### src/rtl/rf_arbiter_if.sv
// rf_arbiter_if
// Groups the two requester command/response channels and the register-file
// access port of rf_arbiter into one bundle.
//   Requester N (N = 0, 1):
//     ReqN / WeN / AddrN / WDataN : command, held by the requester until AckN
//     AckN                        : one-cycle completion pulse
//     RValidN                     : one-cycle pulse with AckN on reads only
//     RDataN                      : last read result for requester N
//   Register file:
//     RF_WrEn / RF_RdEn           : access strobes (never both high)
//     RF_Address / RF_WrData      : access address and write data
//     RF_RdData                   : read data, valid the cycle after RF_RdEn
//   Busy                          : arbiter is in the middle of a command
// Modports: master = requesters + register file side, slave = the arbiter.
interface rf_arbiter_if #(
    parameter int DATA_WIDTH = 16,
    parameter int ADDR_WIDTH = 3
);
    logic                  Req0;
    logic                  We0;
    logic [ADDR_WIDTH-1:0] Addr0;
    logic [DATA_WIDTH-1:0] WData0;
    logic                  Ack0;
    logic                  RValid0;
    logic [DATA_WIDTH-1:0] RData0;

    logic                  Req1;
    logic                  We1;
    logic [ADDR_WIDTH-1:0] Addr1;
    logic [DATA_WIDTH-1:0] WData1;
    logic                  Ack1;
    logic                  RValid1;
    logic [DATA_WIDTH-1:0] RData1;

    logic                  RF_WrEn;
    logic                  RF_RdEn;
    logic [ADDR_WIDTH-1:0] RF_Address;
    logic [DATA_WIDTH-1:0] RF_WrData;
    logic [DATA_WIDTH-1:0] RF_RdData;

    logic                  Busy;

    modport master (
        output Req0, We0, Addr0, WData0,
        output Req1, We1, Addr1, WData1,
        output RF_RdData,
        input  Ack0, RValid0, RData0,
        input  Ack1, RValid1, RData1,
        input  RF_WrEn, RF_RdEn, RF_Address, RF_WrData,
        input  Busy
    );

    modport slave (
        input  Req0, We0, Addr0, WData0,
        input  Req1, We1, Addr1, WData1,
        input  RF_RdData,
        output Ack0, RValid0, RData0,
        output Ack1, RValid1, RData1,
        output RF_WrEn, RF_RdEn, RF_Address, RF_WrData,
        output Busy
    );
endinterface

### src/rtl/rf_arbiter.sv
// rf_arbiter
// Round-robin arbiter that shares one single-port register file between two
// requesters. Each accepted command is a single-beat read or write; writes
// complete in one cycle, reads take a READ cycle plus a CAPTURE cycle to pick
// up the registered read data, which is then returned to the issuing side.
// Ports:
//   CLK : rising-edge clock
//   RST : synchronous active-high reset
//   bus : rf_arbiter_if.slave (requester channels, register-file port, Busy)
module rf_arbiter #(
    parameter int DATA_WIDTH = 16,
    parameter int ADDR_WIDTH = 3
) (
    input  logic        CLK,
    input  logic        RST,
    rf_arbiter_if.slave bus
);

    typedef enum logic [1:0] {
        IDLE    = 2'd0,
        WRITE   = 2'd1,
        READ    = 2'd2,
        CAPTURE = 2'd3
    } state_t;

    state_t                state_q, state_d;
    logic                  last_gnt_q, last_gnt_d;
    // Owner of the in-flight command. Its direction is carried by the
    // WRITE/READ state itself, so no separate We register is kept.
    logic                  cmd_id_q, cmd_id_d;
    logic [ADDR_WIDTH-1:0] cmd_addr_q, cmd_addr_d;
    logic [DATA_WIDTH-1:0] cmd_wdata_q, cmd_wdata_d;
    logic                  ack0_q, ack0_d;
    logic                  ack1_q, ack1_d;
    logic                  rvalid0_q, rvalid0_d;
    logic                  rvalid1_q, rvalid1_d;
    logic [DATA_WIDTH-1:0] rdata0_q, rdata0_d;
    logic [DATA_WIDTH-1:0] rdata1_q, rdata1_d;

    logic                  elig0;
    logic                  elig1;
    logic                  grant;
    logic                  win;
    logic                  win_we;

    always_comb begin
        state_d     = state_q;
        last_gnt_d  = last_gnt_q;
        cmd_id_d    = cmd_id_q;
        cmd_addr_d  = cmd_addr_q;
        cmd_wdata_d = cmd_wdata_q;
        ack0_d      = 1'b0;
        ack1_d      = 1'b0;
        rvalid0_d   = 1'b0;
        rvalid1_d   = 1'b0;
        rdata0_d    = rdata0_q;
        rdata1_d    = rdata1_q;
        grant       = 1'b0;
        win         = 1'b0;
        win_we      = 1'b0;

        // A request still held during its own ack cycle is already served.
        elig0 = bus.Req0 & ~ack0_q;
        elig1 = bus.Req1 & ~ack1_q;

        case (state_q)
            IDLE: begin
                if (elig0 && elig1) begin
                    grant = 1'b1;
                    win   = ~last_gnt_q;
                end else if (elig0) begin
                    grant = 1'b1;
                    win   = 1'b0;
                end else if (elig1) begin
                    grant = 1'b1;
                    win   = 1'b1;
                end

                if (grant) begin
                    win_we      = win ? bus.We1 : bus.We0;
                    last_gnt_d  = win;
                    cmd_id_d    = win;
                    cmd_addr_d  = win ? bus.Addr1 : bus.Addr0;
                    cmd_wdata_d = win ? bus.WData1 : bus.WData0;
                    if (win_we) begin
                        // Registered here so Ack is high during the WRITE cycle.
                        state_d = WRITE;
                        ack0_d  = ~win;
                        ack1_d  = win;
                    end else begin
                        state_d = READ;
                    end
                end
            end
            WRITE: begin
                state_d = IDLE;
            end
            READ: begin
                state_d = CAPTURE;
            end
            CAPTURE: begin
                state_d = IDLE;
                if (cmd_id_q) begin
                    rdata1_d  = bus.RF_RdData;
                    ack1_d    = 1'b1;
                    rvalid1_d = 1'b1;
                end else begin
                    rdata0_d  = bus.RF_RdData;
                    ack0_d    = 1'b1;
                    rvalid0_d = 1'b1;
                end
            end
            default: begin
                state_d = IDLE;
            end
        endcase
    end

    always_ff @(posedge CLK) begin
        if (RST) begin
            state_q     <= IDLE;
            last_gnt_q  <= 1'b1;   // first tie after reset goes to requester 0
            cmd_id_q    <= 1'b0;
            cmd_addr_q  <= '0;
            cmd_wdata_q <= '0;
            ack0_q      <= 1'b0;
            ack1_q      <= 1'b0;
            rvalid0_q   <= 1'b0;
            rvalid1_q   <= 1'b0;
            rdata0_q    <= '0;
            rdata1_q    <= '0;
        end else begin
            state_q     <= state_d;
            last_gnt_q  <= last_gnt_d;
            cmd_id_q    <= cmd_id_d;
            cmd_addr_q  <= cmd_addr_d;
            cmd_wdata_q <= cmd_wdata_d;
            ack0_q      <= ack0_d;
            ack1_q      <= ack1_d;
            rvalid0_q   <= rvalid0_d;
            rvalid1_q   <= rvalid1_d;
            rdata0_q    <= rdata0_d;
            rdata1_q    <= rdata1_d;
        end
    end

    assign bus.Ack0    = ack0_q;
    assign bus.Ack1    = ack1_q;
    assign bus.RValid0 = rvalid0_q;
    assign bus.RValid1 = rvalid1_q;
    assign bus.RData0  = rdata0_q;
    assign bus.RData1  = rdata1_q;

    // Strobes are masked by RST so no access lands in a reset cycle, even
    // when reset arrives in the middle of a WRITE or READ.
    assign bus.RF_WrEn    = (state_q == WRITE) & ~RST;
    assign bus.RF_RdEn    = (state_q == READ) & ~RST;
    // Address/data come straight from the command registers, which are only
    // loaded on a grant, so they hold their last values while unused.
    assign bus.RF_Address = cmd_addr_q;
    assign bus.RF_WrData  = cmd_wdata_q;
    assign bus.Busy       = (state_q != IDLE);

endmodule

### src/flat_wrapper.sv
// flat-port wrapper written by rule: the top's interface ports become plain ports
module rf_arbiter_flat 
#(
    parameter int DATA_WIDTH = 16,
    parameter int ADDR_WIDTH = 3
)
  (CLK, RST, bus_Req0, bus_We0, bus_Addr0, bus_WData0, bus_Req1, bus_We1, bus_Addr1, bus_WData1, bus_RF_RdData, bus_Ack0, bus_RValid0, bus_RData0, bus_Ack1, bus_RValid1, bus_RData1, bus_RF_WrEn, bus_RF_RdEn, bus_RF_Address, bus_RF_WrData, bus_Busy);
  rf_arbiter_if #(.DATA_WIDTH(DATA_WIDTH), .ADDR_WIDTH(ADDR_WIDTH)) bus_i ();
  input  logic CLK;
  input  logic RST;
  input wire logic [$bits(bus_i.Req0)-1:0] bus_Req0;
  input wire logic [$bits(bus_i.We0)-1:0] bus_We0;
  input wire logic [$bits(bus_i.Addr0)-1:0] bus_Addr0;
  input wire logic [$bits(bus_i.WData0)-1:0] bus_WData0;
  input wire logic [$bits(bus_i.Req1)-1:0] bus_Req1;
  input wire logic [$bits(bus_i.We1)-1:0] bus_We1;
  input wire logic [$bits(bus_i.Addr1)-1:0] bus_Addr1;
  input wire logic [$bits(bus_i.WData1)-1:0] bus_WData1;
  input wire logic [$bits(bus_i.RF_RdData)-1:0] bus_RF_RdData;
  output wire logic [$bits(bus_i.Ack0)-1:0] bus_Ack0;
  output wire logic [$bits(bus_i.RValid0)-1:0] bus_RValid0;
  output wire logic [$bits(bus_i.RData0)-1:0] bus_RData0;
  output wire logic [$bits(bus_i.Ack1)-1:0] bus_Ack1;
  output wire logic [$bits(bus_i.RValid1)-1:0] bus_RValid1;
  output wire logic [$bits(bus_i.RData1)-1:0] bus_RData1;
  output wire logic [$bits(bus_i.RF_WrEn)-1:0] bus_RF_WrEn;
  output wire logic [$bits(bus_i.RF_RdEn)-1:0] bus_RF_RdEn;
  output wire logic [$bits(bus_i.RF_Address)-1:0] bus_RF_Address;
  output wire logic [$bits(bus_i.RF_WrData)-1:0] bus_RF_WrData;
  output wire logic [$bits(bus_i.Busy)-1:0] bus_Busy;
  assign bus_i.Req0 = bus_Req0;
  assign bus_i.We0 = bus_We0;
  assign bus_i.Addr0 = bus_Addr0;
  assign bus_i.WData0 = bus_WData0;
  assign bus_i.Req1 = bus_Req1;
  assign bus_i.We1 = bus_We1;
  assign bus_i.Addr1 = bus_Addr1;
  assign bus_i.WData1 = bus_WData1;
  assign bus_i.RF_RdData = bus_RF_RdData;
  assign bus_Ack0 = bus_i.Ack0;
  assign bus_RValid0 = bus_i.RValid0;
  assign bus_RData0 = bus_i.RData0;
  assign bus_Ack1 = bus_i.Ack1;
  assign bus_RValid1 = bus_i.RValid1;
  assign bus_RData1 = bus_i.RData1;
  assign bus_RF_WrEn = bus_i.RF_WrEn;
  assign bus_RF_RdEn = bus_i.RF_RdEn;
  assign bus_RF_Address = bus_i.RF_Address;
  assign bus_RF_WrData = bus_i.RF_WrData;
  assign bus_Busy = bus_i.Busy;
  rf_arbiter #(.DATA_WIDTH(DATA_WIDTH), .ADDR_WIDTH(ADDR_WIDTH)) u_core (.CLK(CLK), .RST(RST), .bus(bus_i));
endmodule
### config.mk
export PLATFORM = ihp-sg13g2
export DESIGN_NAME = rf_arbiter_flat
export DESIGN_NICKNAME = d
export VERILOG_FILES = /design/src/rtl/rf_arbiter_if.sv /design/src/rtl/rf_arbiter.sv /design/src/flat_wrapper.sv
export SDC_FILE = /design/constraint.sdc
export NUM_CORES = 1
export LEC_CHECK = 0
export BUFFER_PORTS_ARGS = -buffer_cell sg13g2_buf_2
export CAP_MARGIN = 5
export CORE_ASPECT_RATIO = 1.1
export CORE_MARGIN = 20
export CORE_UTILIZATION = 49
export DETAILED_ROUTE_END_ITERATION = 16
export HOLD_SLACK_MARGIN = 0.06
export MAX_ROUTING_LAYER = Metal4
export PLACE_DENSITY = 0.79
export SETUP_SLACK_MARGIN = 0.3
export SLEW_MARGIN = 30
export SYNTH_ARGS = -nofsm -noshare
export SYNTH_HDL_FRONTEND = slang
export SYNTH_SLANG_ARGS = --single-unit
### constraint.sdc
create_clock -name CLK -period 1.15 [get_ports CLK]
set_input_delay 0.1725 -clock CLK [delete_from_list [all_inputs] [get_ports CLK]]
set_output_delay 0.1725 -clock CLK [all_outputs]
set_load 0.005 [all_outputs]
==> impl.org, run 1 <==
** Run status
- Outcome :: finished, violations left
- Failing checks :: fanout limit, setup timing

** Routing
- In the routed layout, each cell is associated on average with a via count of 6.04.
- The detailed router placed 3583 vias in this run.
- After the first detailed-routing iteration, the DRC count stood at 423.
- Overall routed net length :: 19000 µm
- Antenna violation net count after detailed routing :: 0
- After detailed routing, the average wire length per cell comes to about 32 µm.
- Pre-antenna DRT Iters :: 5
- For this run, design rule violations remaining after detail routing come to 0.

** Clock tree
- After clock tree synthesis, the clock-pin slew on the worst setup and hold paths is about 0.03 ns.
- TritonCTS clock tree :: done
- The clock passes through at most 2 buffers.
- The tree built by TritonCTS fans out to 59 sinks.
- The H-tree was split into 4 levels.
- Clock root cell :: buf_4
- Clock Latency Late Sink :: 0.33 ns
- Buffers inserted during clock tree synthesis total 17.

** Die
- Measured along the x axis, the die boundary spans roughly 140 µm.
- The die covers 0.0196 mm².
- Top Ports :: 118
- Row generation in the floorplan step produced 26 rows.
- Initial standard-cell utilization of the core :: 0.526
- The region available for standard cell placement spans between 0.009 and 0.01 mm².
- The flow inserted 0 tap cells.
- Die Y-Extent :: 145 µm

** Global route
- Global-route wire length before repair :: roughly 23000 µm
- For this run, the total global-route usage over all layers was measured as 0.146.
- Maximum number of pins on one net before global-route repair :: 17
- For this run the aggregate overflow at the end of global routing stands at 0.
- Antenna violations before repair :: 0
- The number of global-route vias before repair came to ~3.1k.

** Cells and area
- Final Core Density :: 0.951
- After routing the design area is between 0.008 and 0.009 mm².
- From synthesis to final layout, the design area changed by 81.0%.
- Of the cells placed in the final design, the portion with a size suffix greater than 1 is 0.469.
- Layout net count :: 650
- Inserted Diodes :: 0

** Synth
- Gate Count Post-Synth :: between 200 and 300
- Of the synthesized area, sequential elements account for 0.592.
- FF+latch count, synth :: 59
- By area the synthesized netlist is led by dfrbpq_1 59%, nand2_1 13%, a21oi_1 10%.
- Post-synthesis instance area :: approximately 0.0049 mm²
- Library cells used by synthesis :: 22
- Biggest area consumer among synthesized cells :: dfrbpq_1
- The share of synthesized area in the top cell type comes to 0.592.
- For this run, the number of Yosys warnings is 1.
- Post-synthesis average cell area :: 16.8 µm²

** Critical path
- Data on the critical path arrives at its endpoint at 1.33 ns.
- In this run the worst path has a maximum fanout of 8.
- STA classifies the critical path endpoint as a register.
- CP startpoint :: u_core.bus.Ack0$_SDFF_PP0_
- Launch instance of the worst register-to-register path :: u_core.bus.Ack0$_SDFF_PP0_
- The worst setup path is of the register to register kind.
- Startpoint type of the worst setup path :: register
- For the worst flop-to-flop path, the logic depth is 6.
- Data required time of the critical path :: 1.32 ns
- The setup check on the worst reg-to-reg path leaves a slack of -0.01 ns.
- The worst register-to-register path ends at u_core.bus.RF_Address[1]$_SDFFE_PP0P_.

** Place
- Hpwl dp :: 9720 µm
- Total of buffers placed on input and output ports :: 117
- Placer Congestion :: 0.685
- Placement Cell Area :: 0.00641 mm²

** STA
- Post-route setup slack :: -0.0134 ns
- Headroom to the max-slew limit came out at 0.897.
- Derived from the worst setup path, the maximum achievable clock frequency is 860 MHz.
- Final min period :: ~1.2 ns
- Post-route fraction of the period consumed by the critical path :: 1.01
- Setup violations remaining at the end of the flow were counted as 1.
- Across the routed clock network, the largest skew measured is 0.00431 ns.
- Number of failing hold endpoints at the final stage :: 0
- RSZ-0062 raised after global routing :: yes
- The max-slew violation count was 0.
- For the final routed database, the setup TNS stands at -0.0134 ns.
- Slew at the pin with the worst max-slew slack :: ~0.26 ns
- The number of max-fanout violations in the final report is 1.

** Min path
- Number of cells traversed by the worst hold path :: 3
- In this run the most critical hold path is launched from bus_Addr1[0].
- In this run the worst hold path is classified as input pin to register.
- For hold timing, the worst endpoint is u_core.bus.RF_Address[0]$_SDFFE_PP0P_.

** Power and ir drop
- Power per Cell Area :: 686 mW/mm²
- The analysis attributes to cell leakage a power of ~140 nW.
- Highest ir drop seen on vdd :: about 0.011 V

** Job
- Max-cap violations in this run came to 0.
==> per-layer routing <==
| layer | vias to the layer above | wire length (µm) | track usage |
|---|---|---|---|
| Metal1 | 1573 | - | - |
| Metal3 | 266 | 6990 | 0.138 |
| Metal2 | 1744 | 10000 | 0.291 |
| Metal5 | - | 0 | - |
| Metal4 | 0 | 2010 | 0.0100 |
==> area by class of cell <==
type	count	area, µm²
clock buffer	17	392
timing repair buffer	245	2890
tie	59	428
inverter	23	132
fill	161	454
clock inverter	5	27.2
multi-input combinational	185	2070
sequential	59	2900
==> cells in the final DEF, fill, tap and decap left out, types with 3 or more instances in the layout <==
cell type | Yosys | final
buf_2 | 10 | 131
tiehi | 1 | 59
dfrbpq_1 | 59 | 55
dlygate4sd3_1 | 0 | 54
nand2_2 | 0 | 49
a21oi_2 | 0 | 41
nand2_1 | 88 | 39
buf_8 | 2 | 36
buf_1 | 11 | 36
inv_1 | 23 | 26
a221oi_1 | 21 | 21
a21oi_1 | 54 | 13
nor2_2 | 1 | 5
buf_4 | 0 | 4
dfrbpq_2 | 0 | 4
o21ai_1 | 3 | 3
nand3_1 | 3 | 3
==> power breakdown <==
part / internal (mW) / switching, mW / total [mW]
logic: 0.636 / 0.605 / 1.24
clock network: 1.06 / 0.648 / 1.71
registers: 3.02 / 0.0889 / 3.11
total: 4.72 / 1.34 / 6.06
==> worst max-delay path, cell delays in order (launching register included) <==
cell and delay (ns):
dfrbpq_2 0.20, nor2b_1 0.06, o21ai_1 0.19, buf_4 0.20, buf_8 0.10, a21oi_1 0.05, a221oi_1 0.20
==> registers in the layout, indices dropped and copies added, names as in the netlist <==
register / count
u_core.bus.RData0: 16
u_core.bus.Ack1: 1
u_core.last_gnt_q: 1
u_core.bus.RValid0: 1
u_core.state_q: 2
u_core.bus.RF_Address: 3
u_core.bus.RValid1: 1
u_core.bus.RF_WrData: 16
u_core.cmd_id_q: 1
u_core.bus.RData1: 16
u_core.bus.Ack0: 1
==> timing repair <==
action                                  CTS  global route
gates resized for setup                 108            57
pin swaps                                56            30
endpoints found under the setup margin   53            64
setup buffers                            33             8
hold buffers                             43            11
endpoints found under the hold margin    52            11
==> kinds of logic after synthesis <==
kind of cell,after synthesis,share of synthesized area
AND/OR/NAND/NOR,106,0.166
other,1,0.00149
AO/OA/AOI/OAI,79,0.170
flip-flops,59,0.592
buffers and inverters,46,0.0702
==> per-stage QoR <==
step	worst slack (ns)	power (mW)	instances	hold WS, ns
finish	-0.0134	6.06	593	0.109
global route	-0.0402	6.23	593	0.0915
CTS	0.180	5.77	574	0.0602
detailed placement	0.00633	3.78	476	0.289
global placement	0.0839	3.74	476	0.284
floorplan	0.276	3.45	349	0.278
==> synth_stat cells <==
library cell  instances
nand2_1              88
dfrbpq_1             59
a21oi_1              54
inv_1                23
a221oi_1             21
buf_1                11
buf_2                10
nor2_1                4
nand3_1               3
o21ai_1               3
and2_1                2
buf_8                 2
or2_1                 2
a22oi_1               1
and3_1                1
nand3b_1              1
nor2_2                1
nor2b_1               1
nor2b_2               1
nor3_1                1
or3_1                 1
tiehi                 1
==> worst max path at each step <==
stage	end	slack (ns)	cells past startpoint
6_report	u_core.bus.RF_Address[1]$_SDFFE_PP0P_	-0.01	6
3_3_place_gp	u_core.bus.RF_WrData[4]$_SDFFE_PP0P_	0.08	7
5_1_grt	u_core.bus.RF_WrData[6]$_SDFFE_PP0P_	-0.04	6
4_1_cts	bus_Busy	0.18	4
3_5_place_dp	u_core.bus.RF_WrData[3]$_SDFFE_PP0P_	0.006	7
2_1_floorplan	u_core.bus.RF_WrData[0]$_SDFFE_PP0P_	0.28	5
Note: power is estimated with default switching activity, not from simulation.
==> run 2: changes to the inputs <==
--- a/config.mk
+++ b/config.mk
@@ -5,15 +5,16 @@
 export SDC_FILE = /design/constraint.sdc
 export NUM_CORES = 1
 export LEC_CHECK = 0
+export ABC_AREA = 1
 export BUFFER_PORTS_ARGS = -buffer_cell sg13g2_buf_2
 export CAP_MARGIN = 5
 export CORE_ASPECT_RATIO = 1.1
 export CORE_MARGIN = 20
-export CORE_UTILIZATION = 49
+export CORE_UTILIZATION = 51
 export DETAILED_ROUTE_END_ITERATION = 16
 export HOLD_SLACK_MARGIN = 0.06
 export MAX_ROUTING_LAYER = Metal4
-export PLACE_DENSITY = 0.79
+export PLACE_DENSITY = 0.8
 export SETUP_SLACK_MARGIN = 0.3
 export SLEW_MARGIN = 30
 export SYNTH_ARGS = -nofsm -noshare
==> impl.org, run 2 <==
** Run status
- Outcome :: finished, violations left
- The checks that failed: fanout limit.

** Die
- The number of placement rows came to 27 (+3.8%).
- Die Y-Extent :: 148 µm (+2.2%)
- The count of pins on the block boundary is 118 (unchanged).
- Initial standard-cell utilization of the core :: 0.541 (+0.0153)
- Horizontal extent of the die :: 138 µm (+2.2%)
- Die area :: 0.0204 mm² (+4.5%)
- Well-tap cell count :: 0 (unchanged)
- Core Footprint :: 0.00999 mm² (+7.5%)

** Critical path
- The worst register-to-register path begins at u_core.bus.Ack0$_SDFF_PP0_.
- Worst setup path class :: register to output port
- The critical path ends at bus_RF_WrEn.
- The length in cells of the worst reg-to-reg path was 7 (+1).
- The register-to-register setup slack is 0.21 ns (+0.22 ns).
- Chain of cells forming the critical path :: inv_4 -> and3_1 -> buf_2
- Logic depth of the worst path, buffers included :: 3 (-3)
- Family of cells with the greatest summed delay on the critical path :: flip-flops
- FF-to-FF End :: u_core.bus.Ack0$_SDFF_PP0_
- Critical Path Fanout Max :: 4 (-4)
- The worst endpoint data arrival time is 0.78 ns (-0.55 ns).
- The worst setup path is captured at an output port.
- Among all stages on the critical path, the largest delay is contributed by dfrbpq_2.
- STA classifies the critical path startpoint as a register.
- The count of buffering cells on the critical path with inverters included was 2 (unchanged).
- The maximum single-stage delay on the critical path was 0.21 ns (about the same).
- CP startpoint :: u_core.state_q[1]$_SDFFE_PP0P_
- Data required time of the critical path :: 0.98 ns (-0.34 ns)

** Synth
- The most common cell in the synthesized netlist is dfrbpq_1.
- The number of standard cells after synthesis was 333 (+14%).
- The register area share after synthesis was 0.535 (-0.0570).
- The most used flip-flop cell after synthesis is dfrbpq_1.
- Share of the synthesized area in the top cell type :: 0.535 (-0.0570)
- The synthesized area was 0.00541 mm² (+11%).
- Commonest cells in the synthesized netlist :: 59 x dfrbpq_1, 52 x o21ai_1, 42 x nand2_2, 40 x inv_1, 36 x a21oi_1
- Summed over all instances, the cell type with the most area after synthesis is dfrbpq_1.
- Largest cells by area after synthesis :: dfrbpq_1 53%, o21ai_1 8.7%, nand2_2 8.5%
- FF+latch count, synth :: 59 (unchanged)
- Yosys warnings :: 1 (unchanged)
- Post-synthesis average cell area :: 16.2 µm² (-3.3%)
- The number of unique standard cell types used by synthesis came to 21 (-4.5%).

** STA
- The count of endpoints failing setup in the final report came to 0 (-1).
- Slew at the pin with the worst max-slew slack :: 0.187 ns (-0.0722 ns)
- Setup repair after global routing could not meet its margin everywhere.
- Worst slew margin relative to its limit :: 0.926 (+0.0288)
- The sum of negative setup slack came to 0 ns (+0.0134 ns).
- The max-slew violation count is 0 (unchanged).
- Timing-limited maximum frequency :: 1050 MHz (+22%)
- Max-fanout violation count :: 1 (unchanged)
- The setup slack of the critical path after layout was 0.195 ns (+0.209 ns).
- The final period utilization is 0.830 (-0.181).
- The final clock skew is 0.00355 ns (-0.000757 ns).
- Number of failing hold endpoints at the final stage :: 0 (unchanged)
- Final min period :: 0.955 ns (-0.209 ns)

** Power and ir drop
- Power per Cell Area :: 681 mW/mm² (-0.70%)
- Leak Pwr :: 182 nW (+30%)
- Total power of the final layout :: 5.67 mW (-6.5%)
- Highest ir drop seen on vdd :: 0.00488 V (-57%)

** Global route
- The overall routing resource usage was 0.121 (-0.0249).
- The largest net degree at the start of global routing came to 17 (unchanged).
- Antenna violations before repair :: 0 (unchanged)
- Global-route wire length before repair :: 19400 µm (-14%)
- The total global routing overflow was 0 (unchanged).
- Via count of the first global-routing pass :: 2955 (-4.6%)

** Clock tree
- The number of buffers on the longest clock path was 2 (unchanged).
- The clock-pin transition on the worst setup and hold timing paths was 0.03 ns (about the same).
- The number of H-tree branching levels was 4 (unchanged).
- Total clock buffers created by CTS :: 17 (unchanged)
- The root buffer cell chosen for the clock tree is buf_4.
- The worst-skew pair later-pin latency was 0.33 ns (about the same).
- TritonCTS sink count :: 59 (unchanged)
- TritonCTS clock tree :: done

** Routing
- The total wire length after detailed routing came to 13400 µm (-30%).
- Mean number of vias per cell :: 4.92 (-19%)
- The DRC violation total after the first TritonRoute iteration was 150 (-65%).
- Routed len/inst :: 22.6 µm (-30%)
- The iteration count of the initial detailed-routing pass was 4 (-1).
- The number of nets with antenna violations after detailed routing came to 0 (unchanged).
- The detailed-route via count came to 2907 (-19%).
- The DRC violations left came to 0 (unchanged).

** Place
- The placed wire-length estimate after detailed placement is 9410 µm (-3.2%).
- The post-placement setup slack is 0.0868 ns (+0.0805 ns).
- Placed cell count :: 528 (+11%)
- The weighted congestion reported at the end of routability-driven placement was 0.692 (+1.1%).
- The count of buffers inserted at the top-level ports was 117 (unchanged).
- Placement Cell Area :: 0.00704 mm² (+9.8%)

** Job
- Max-capacitance violation count :: 0 (unchanged)

** Cells and area
- The design area was 0.00833 mm² (-5.8%).
- # fillers :: 374 (+130%)
- The share of layout cells above drive strength 1 is 0.453 (-0.0153).
- Synth-to-layout area growth :: 54.0%
- The footprint of the flip-flops and latches came to 0.00290 mm² (unchanged).
- Commonest cells after routing, fill and taps aside :: 123 x buf_2, 59 x tiehi, 55 x dfrbpq_1, 52 x o21ai_1, 44 x inv_1
- The non-filler instance count after layout was 591 (-0.34%).
- The antenna diode count is 0 (unchanged).
- Commonest non-fill, non-tap cell in the layout :: buf_2
- Area occupied by multi-input gates :: 0.00210 mm² (+1.4%)
- Layout net count :: 648 (-0.31%)

** Min path
- Class of the worst hold path :: input pin to register
==> run 2: final cells by class <==
type / count / share of cell area
clock inverter: 5 / 0.00327
inverter: 44 / 0.0312
tie: 59 / 0.0514
sequential: 59 / 0.348
multi-input combinational: 210 / 0.252
clock buffer: 17 / 0.0471
timing repair buffer: 197 / 0.267
==> run 2: how the worst min path moves through the flow <==
stage | from | to | slack, ns | cells after the start
2_1_floorplan | RST | u_core.cmd_id_q$_SDFFE_PP0P_ | 0.22 | 1
3_3_place_gp | u_core.bus.RData0[6]$_SDFFE_PP0P_ | u_core.bus.RData0[6]$_SDFFE_PP0P_ | 0.27 | 2
3_5_place_dp | u_core.bus.RData0[9]$_SDFFE_PP0P_ | u_core.bus.RData0[9]$_SDFFE_PP0P_ | 0.28 | 2
4_1_cts | bus_WData0[12] | u_core.bus.RF_WrData[12]$_SDFFE_PP0P_ | 0.07 | 5
5_1_grt | bus_WData1[2] | u_core.bus.RF_WrData[2]$_SDFFE_PP0P_ | 0.07 | 4
6_report | bus_WData1[5] | u_core.bus.RF_WrData[5]$_SDFFE_PP0P_ | 0.08 | 4
==> run 2: kinds of logic (layout without fill, tap and decap cells) <==
kind of cell	Yosys count	count (layout)	synth area share
AO/OA/AOI/OAI	90	90	0.153
flip-flops	59	59	0.535
buffers and inverters	63	263	0.0953
other	1	59	0.00134
AND/OR/NAND/NOR	120	120	0.216
==> run 2: per-stage QoR <==
stage | hold slack [ns] | utilization
after floorplan | 0.222 | -
after global placement | 0.274 | 0.705
after detailed placement | 0.279 | 0.705
after CTS | 0.0665 | 0.809
after global routing | 0.0674 | 0.833
final | 0.0813 | 0.833
==> run 2: layer usage <==
| layer | vias up | share of wire | GRT usage | wire (µm) |
|---|---|---|---|---|
| Metal5 | - | 0 | - | 0 |
| Metal4 | 0 | 0.040 | 0 | 534 |
| Metal3 | 87 | 0.39 | 0.127 | 5200 |
| Metal2 | 1262 | 0.57 | 0.233 | 7630 |
| Metal1 | 1558 | - | - | - |
==> run 2: report_power, final <==
part	switching (mW)	internal (mW)	total (mW)
clock	0.586	1.06	1.64
combinational	0.463	0.519	0.981
sequential	0.0605	2.98	3.04
total	1.11	4.56	5.67
==> run 2: worst reg2reg max path, stage by stage (launching register included) <==
cell and delay (ns):
dfrbpq_2 0.20, inv_4 0.03, nand3_1 0.12, buf_1 0.10, buf_1 0.09, a21oi_1 0.09, nand2_1 0.09, a21oi_1 0.08
==> run 2: repair_timing <==
item | 4_1_cts | 5_1_grt
resized for setup | 35 | 32
setup endpoints to repair | 57 | 63
setup buffers | 18 | 5
cloned | 0 | 0
pin swaps | 2 | 5
endpoints found under the hold margin | 34 | 0
hold buffers | 18 | 0
==> run 3: changes to the inputs <==
--- a/config.mk
+++ b/config.mk
@@ -5,16 +5,16 @@
 export SDC_FILE = /design/constraint.sdc
 export NUM_CORES = 1
 export LEC_CHECK = 0
-export ABC_AREA = 1
+export ABC_AREA = 0
 export BUFFER_PORTS_ARGS = -buffer_cell sg13g2_buf_2
 export CAP_MARGIN = 5
 export CORE_ASPECT_RATIO = 1.1
 export CORE_MARGIN = 20
-export CORE_UTILIZATION = 51
+export CORE_UTILIZATION = 45
 export DETAILED_ROUTE_END_ITERATION = 16
 export HOLD_SLACK_MARGIN = 0.06
 export MAX_ROUTING_LAYER = Metal4
-export PLACE_DENSITY = 0.8
+export PLACE_DENSITY = 0.76
 export SETUP_SLACK_MARGIN = 0.3
 export SLEW_MARGIN = 30
 export SYNTH_ARGS = -nofsm -noshare
==> constraint.sdc (replaced) <==
create_clock -name CLK -period 0.8 [get_ports CLK]
set_input_delay 0.12 -clock CLK [delete_from_list [all_inputs] [get_ports CLK]]
set_output_delay 0.12 -clock CLK [all_outputs]
set_load 0.005 [all_outputs]
==> impl.org, run 3 (synthesis results as in run 1) <==
** Critical path
- Startpoint type of the worst setup path :: register
- The worst endpoint data arrival time came to 1.27 ns (+0.49 ns).
- Crit end category :: register
- In this run the worst setup path terminates at u_core.bus.RF_Address[1]$_SDFFE_PP0P_.
- The largest fanout on the critical path was 5 (+1).
- The length in cells of the worst reg-to-reg path was 8 (+1).
- The endpoint identified for the worst register-to-register timing path is u_core.bus.RF_Address[1]$_SDFFE_PP0P_.
- Launch instance of the worst register-to-register path :: u_core.last_gnt_q$_SDFFE_PP1P_
- CP startpoint :: u_core.last_gnt_q$_SDFFE_PP1P_
- Reg-to-reg slack, setup :: -0.29 ns (-0.50 ns)
- The setup path with the least slack is of type register to register.
- Data required time of the critical path :: 0.99 ns (about the same)

** Clock tree
- The clock-pin transition on the worst setup and hold timing paths is 0.03 ns (about the same).
- The worst-skew pair later-pin latency is 0.33 ns (about the same).
- CTS H-Tree Depth :: 4 (unchanged)
- The clock sink total is 59 (unchanged).
- Total clock buffers created by CTS :: 17 (unchanged)
- Clock Path Buffers :: 2 (unchanged)
- TritonCTS clock tree :: done
- Clock tree synthesis selected as its root buffer the cell buf_4.

** STA
- Worst slew margin relative to its limit :: 0.921 (-0.00401)
- Max Clock Skew :: 0.00306 ns (-0.000494 ns)
- Number of failing hold endpoints at the final stage :: 12 (+12)
- Final setup viols :: 64 (+64)
- Final min period :: 1.09 ns
- The final worst hold slack was -0.0337 ns (-0.115 ns).
- Final Max Tran Viols :: 0 (unchanged)
- Timing-limited maximum frequency :: 920 MHz
- Total negative slack :: -9.74 ns (-9.74 ns)
- The setup slack of the critical path after layout is -0.286 ns (-0.482 ns).
- Setup repair after global routing could not meet its margin everywhere.
- The number of max-fanout violations in the final report is 1 (unchanged).
- Post-route fraction of the period consumed by the critical path :: 1.36
- Slew at the pin with the worst max-slew slack :: 0.197 ns (+0.0101 ns)

** Place
- The weighted congestion reported at the end of routability-driven placement came to 0.705 (+1.9%).
- The placed wire-length estimate after detailed placement was 9820 µm (+4.3%).
- Total of buffers placed on input and output ports :: 117 (unchanged)

** Routing
- Antenna violation net count after detailed routing :: 0 (unchanged)
- The via density per instance is 5.43 (+10%).
- Overall routed net length :: 17600 µm (+32%)
- The DRC violation total after the first TritonRoute iteration is 297 (+98%).
- Post-detailed-route DRC marker count :: 0 (unchanged)
- The detailed-route via count came to 3454 (+19%).
- Pre-antenna DRT Iters :: 4 (unchanged)
- Routed len/inst :: 27.7 µm (+22%)

** Global route
- The largest net degree at the start of global routing came to 17 (unchanged).
- The initial antenna violation count was 0 (unchanged).
- The global-route wire length before repair was 21400 µm (+10%).
- Via count of the first global-routing pass :: 3229 (+9.3%)
- Aggregate global routing overflow :: 0 (unchanged)
- The overall routing resource usage came to 0.132 (+0.0107).

** Power and ir drop
- Power per Cell Area :: 947 mW/mm² (+39%)
- Leak Pwr :: 176 nW (-3.2%)
- The worst voltage drop across the vdd grid came to 0.00842 V (+73%).

** Die
- The total number of tap cells is 0 (unchanged).
- Top Ports :: 118 (unchanged)
- Num rows :: 28 (+3.7%)
- Horizontal extent of the die :: 139 µm (+0.85%)
- Initial standard-cell utilization of the core :: 0.467 (-0.0741)
- Core Footprint :: 0.0105 mm² (+4.7%)
- Die Y-Extent :: 149 µm (+0.88%)
- Die area :: 0.0208 mm² (+1.7%)

** Cells and area
- Inserted Diodes :: 0 (unchanged)
- The library cell used most frequently in the layout, excluding fill and tap cells, is buf_2.
- Leaving out fill and tap cells, the most frequent cells in the layout are 119 x buf_2, 104 x buf_1, 77 x nand2_2, 59 x tiehi, 53 x buf_8.
- Layout net count :: 693 (+6.9%)
- # fillers :: 283 (-24%)
- Final Core Density :: 0.902 (+0.0687)
- Synth-to-layout area growth :: 93.2%
- Proportion of layout cells with a drive suffix above 1 :: 0.542 (+0.0890)

** Run status
- Outcome :: finished, violations left
- The final reports fail on hold timing, fanout limit, setup timing.

** Min path
- The path class of the tightest hold or removal check is input pin to register.

** Job
- The count of max-cap constraint violations came to 0 (unchanged).
## run 3: cell types whose count changed in the layout (fill, tap and decap cells not counted), moves of 7 or more
cell and delta:
buf_1 +72, nor2_1 -13, o21ai_1 -49, nor2_2 -26, dfrbpq_2 +25, nor2b_2 -14, dfrbpq_1 -25, inv_1 -18
nand2_2 +34, buf_4 -7, a221oi_1 +21, a21oi_1 -28, a21oi_2 +44, buf_8 +25
## run 3: layout make-up
cell class	instances	area [µm²]	share of cell area
multi-input cells	185	2210	0.234
clock inverters	5	27.2	0.00288
clock buffers	17	392	0.0415
inverters	23	132	0.0140
tie cells	59	428	0.0454
flip-flops and latches	59	2940	0.312
repair buffers	288	3310	0.350
## run 3: through the flow
step	worst slack [ns]	power (mW)	area, µm²	std cells
final	-0.286	8.94	9440	636
after global routing	-0.376	9.22	9440	636
after CTS	-0.154	8.50	8740	605
after detailed placement	-0.211	5.59	6820	493
after global placement	-0.150	5.55	6820	493
after floorplan	-0.0652	5.05	5620	349
## run 3: critical path, cell delays in order, from the launching register on
cell,delay (ns)
dfrbpq_1,0.21
nand3b_1,0.13
buf_1,0.11
nand2_2,0.05
buf_8,0.09
buf_8,0.08
buf_8,0.06
nand2_2,0.05
a221oi_1,0.15
## run 3: worst min path at each step
stage | startpoint | to | slack (ns) | cells after the start
finish | bus_WData0[0] | u_core.bus.RF_WrData[0]$_SDFFE_PP0P_ | -0.03 | 3
global route | bus_WData0[0] | u_core.bus.RF_WrData[0]$_SDFFE_PP0P_ | -0.06 | 3
CTS | bus_WData0[5] | u_core.bus.RF_WrData[5]$_SDFFE_PP0P_ | -0.04 | 3
floorplan | bus_RF_RdData[7] | u_core.bus.RData1[7]$_SDFFE_PP0P_ | 0.22 | 2
detailed placement | u_core.bus.RData0[14]$_SDFFE_PP0P_ | u_core.bus.RData0[14]$_SDFFE_PP0P_ | 0.29 | 2
global placement | u_core.bus.RData0[12]$_SDFFE_PP0P_ | u_core.bus.RData0[12]$_SDFFE_PP0P_ | 0.28 | 2
## run 3: report_power, final
group | switching (mW) | internal (mW) | total, mW
Sequential | 0.113 | 4.37 | 4.48
Clock | 0.912 | 1.52 | 2.44
Combinational | 0.921 | 1.10 | 2.02
## run 3: what timing repair did
action	4_1_cts	5_1_grt
setup buffers	72	27
gates resized for setup	111	69
pin swaps	60	44
endpoints found under the setup margin	117	117
hold buffers	18	4
hold endpoints to repair	54	22
## run 3: routing by layer
metal	GRT usage	up-vias	part of all wire	wire length, µm
Metal1	-	1659	-	-
Metal2	0.253	1626	0.56	9780
Metal3	0.139	169	0.38	6740
Metal4	0.000918	0	0.061	1070
Metal5	-	-	0	0
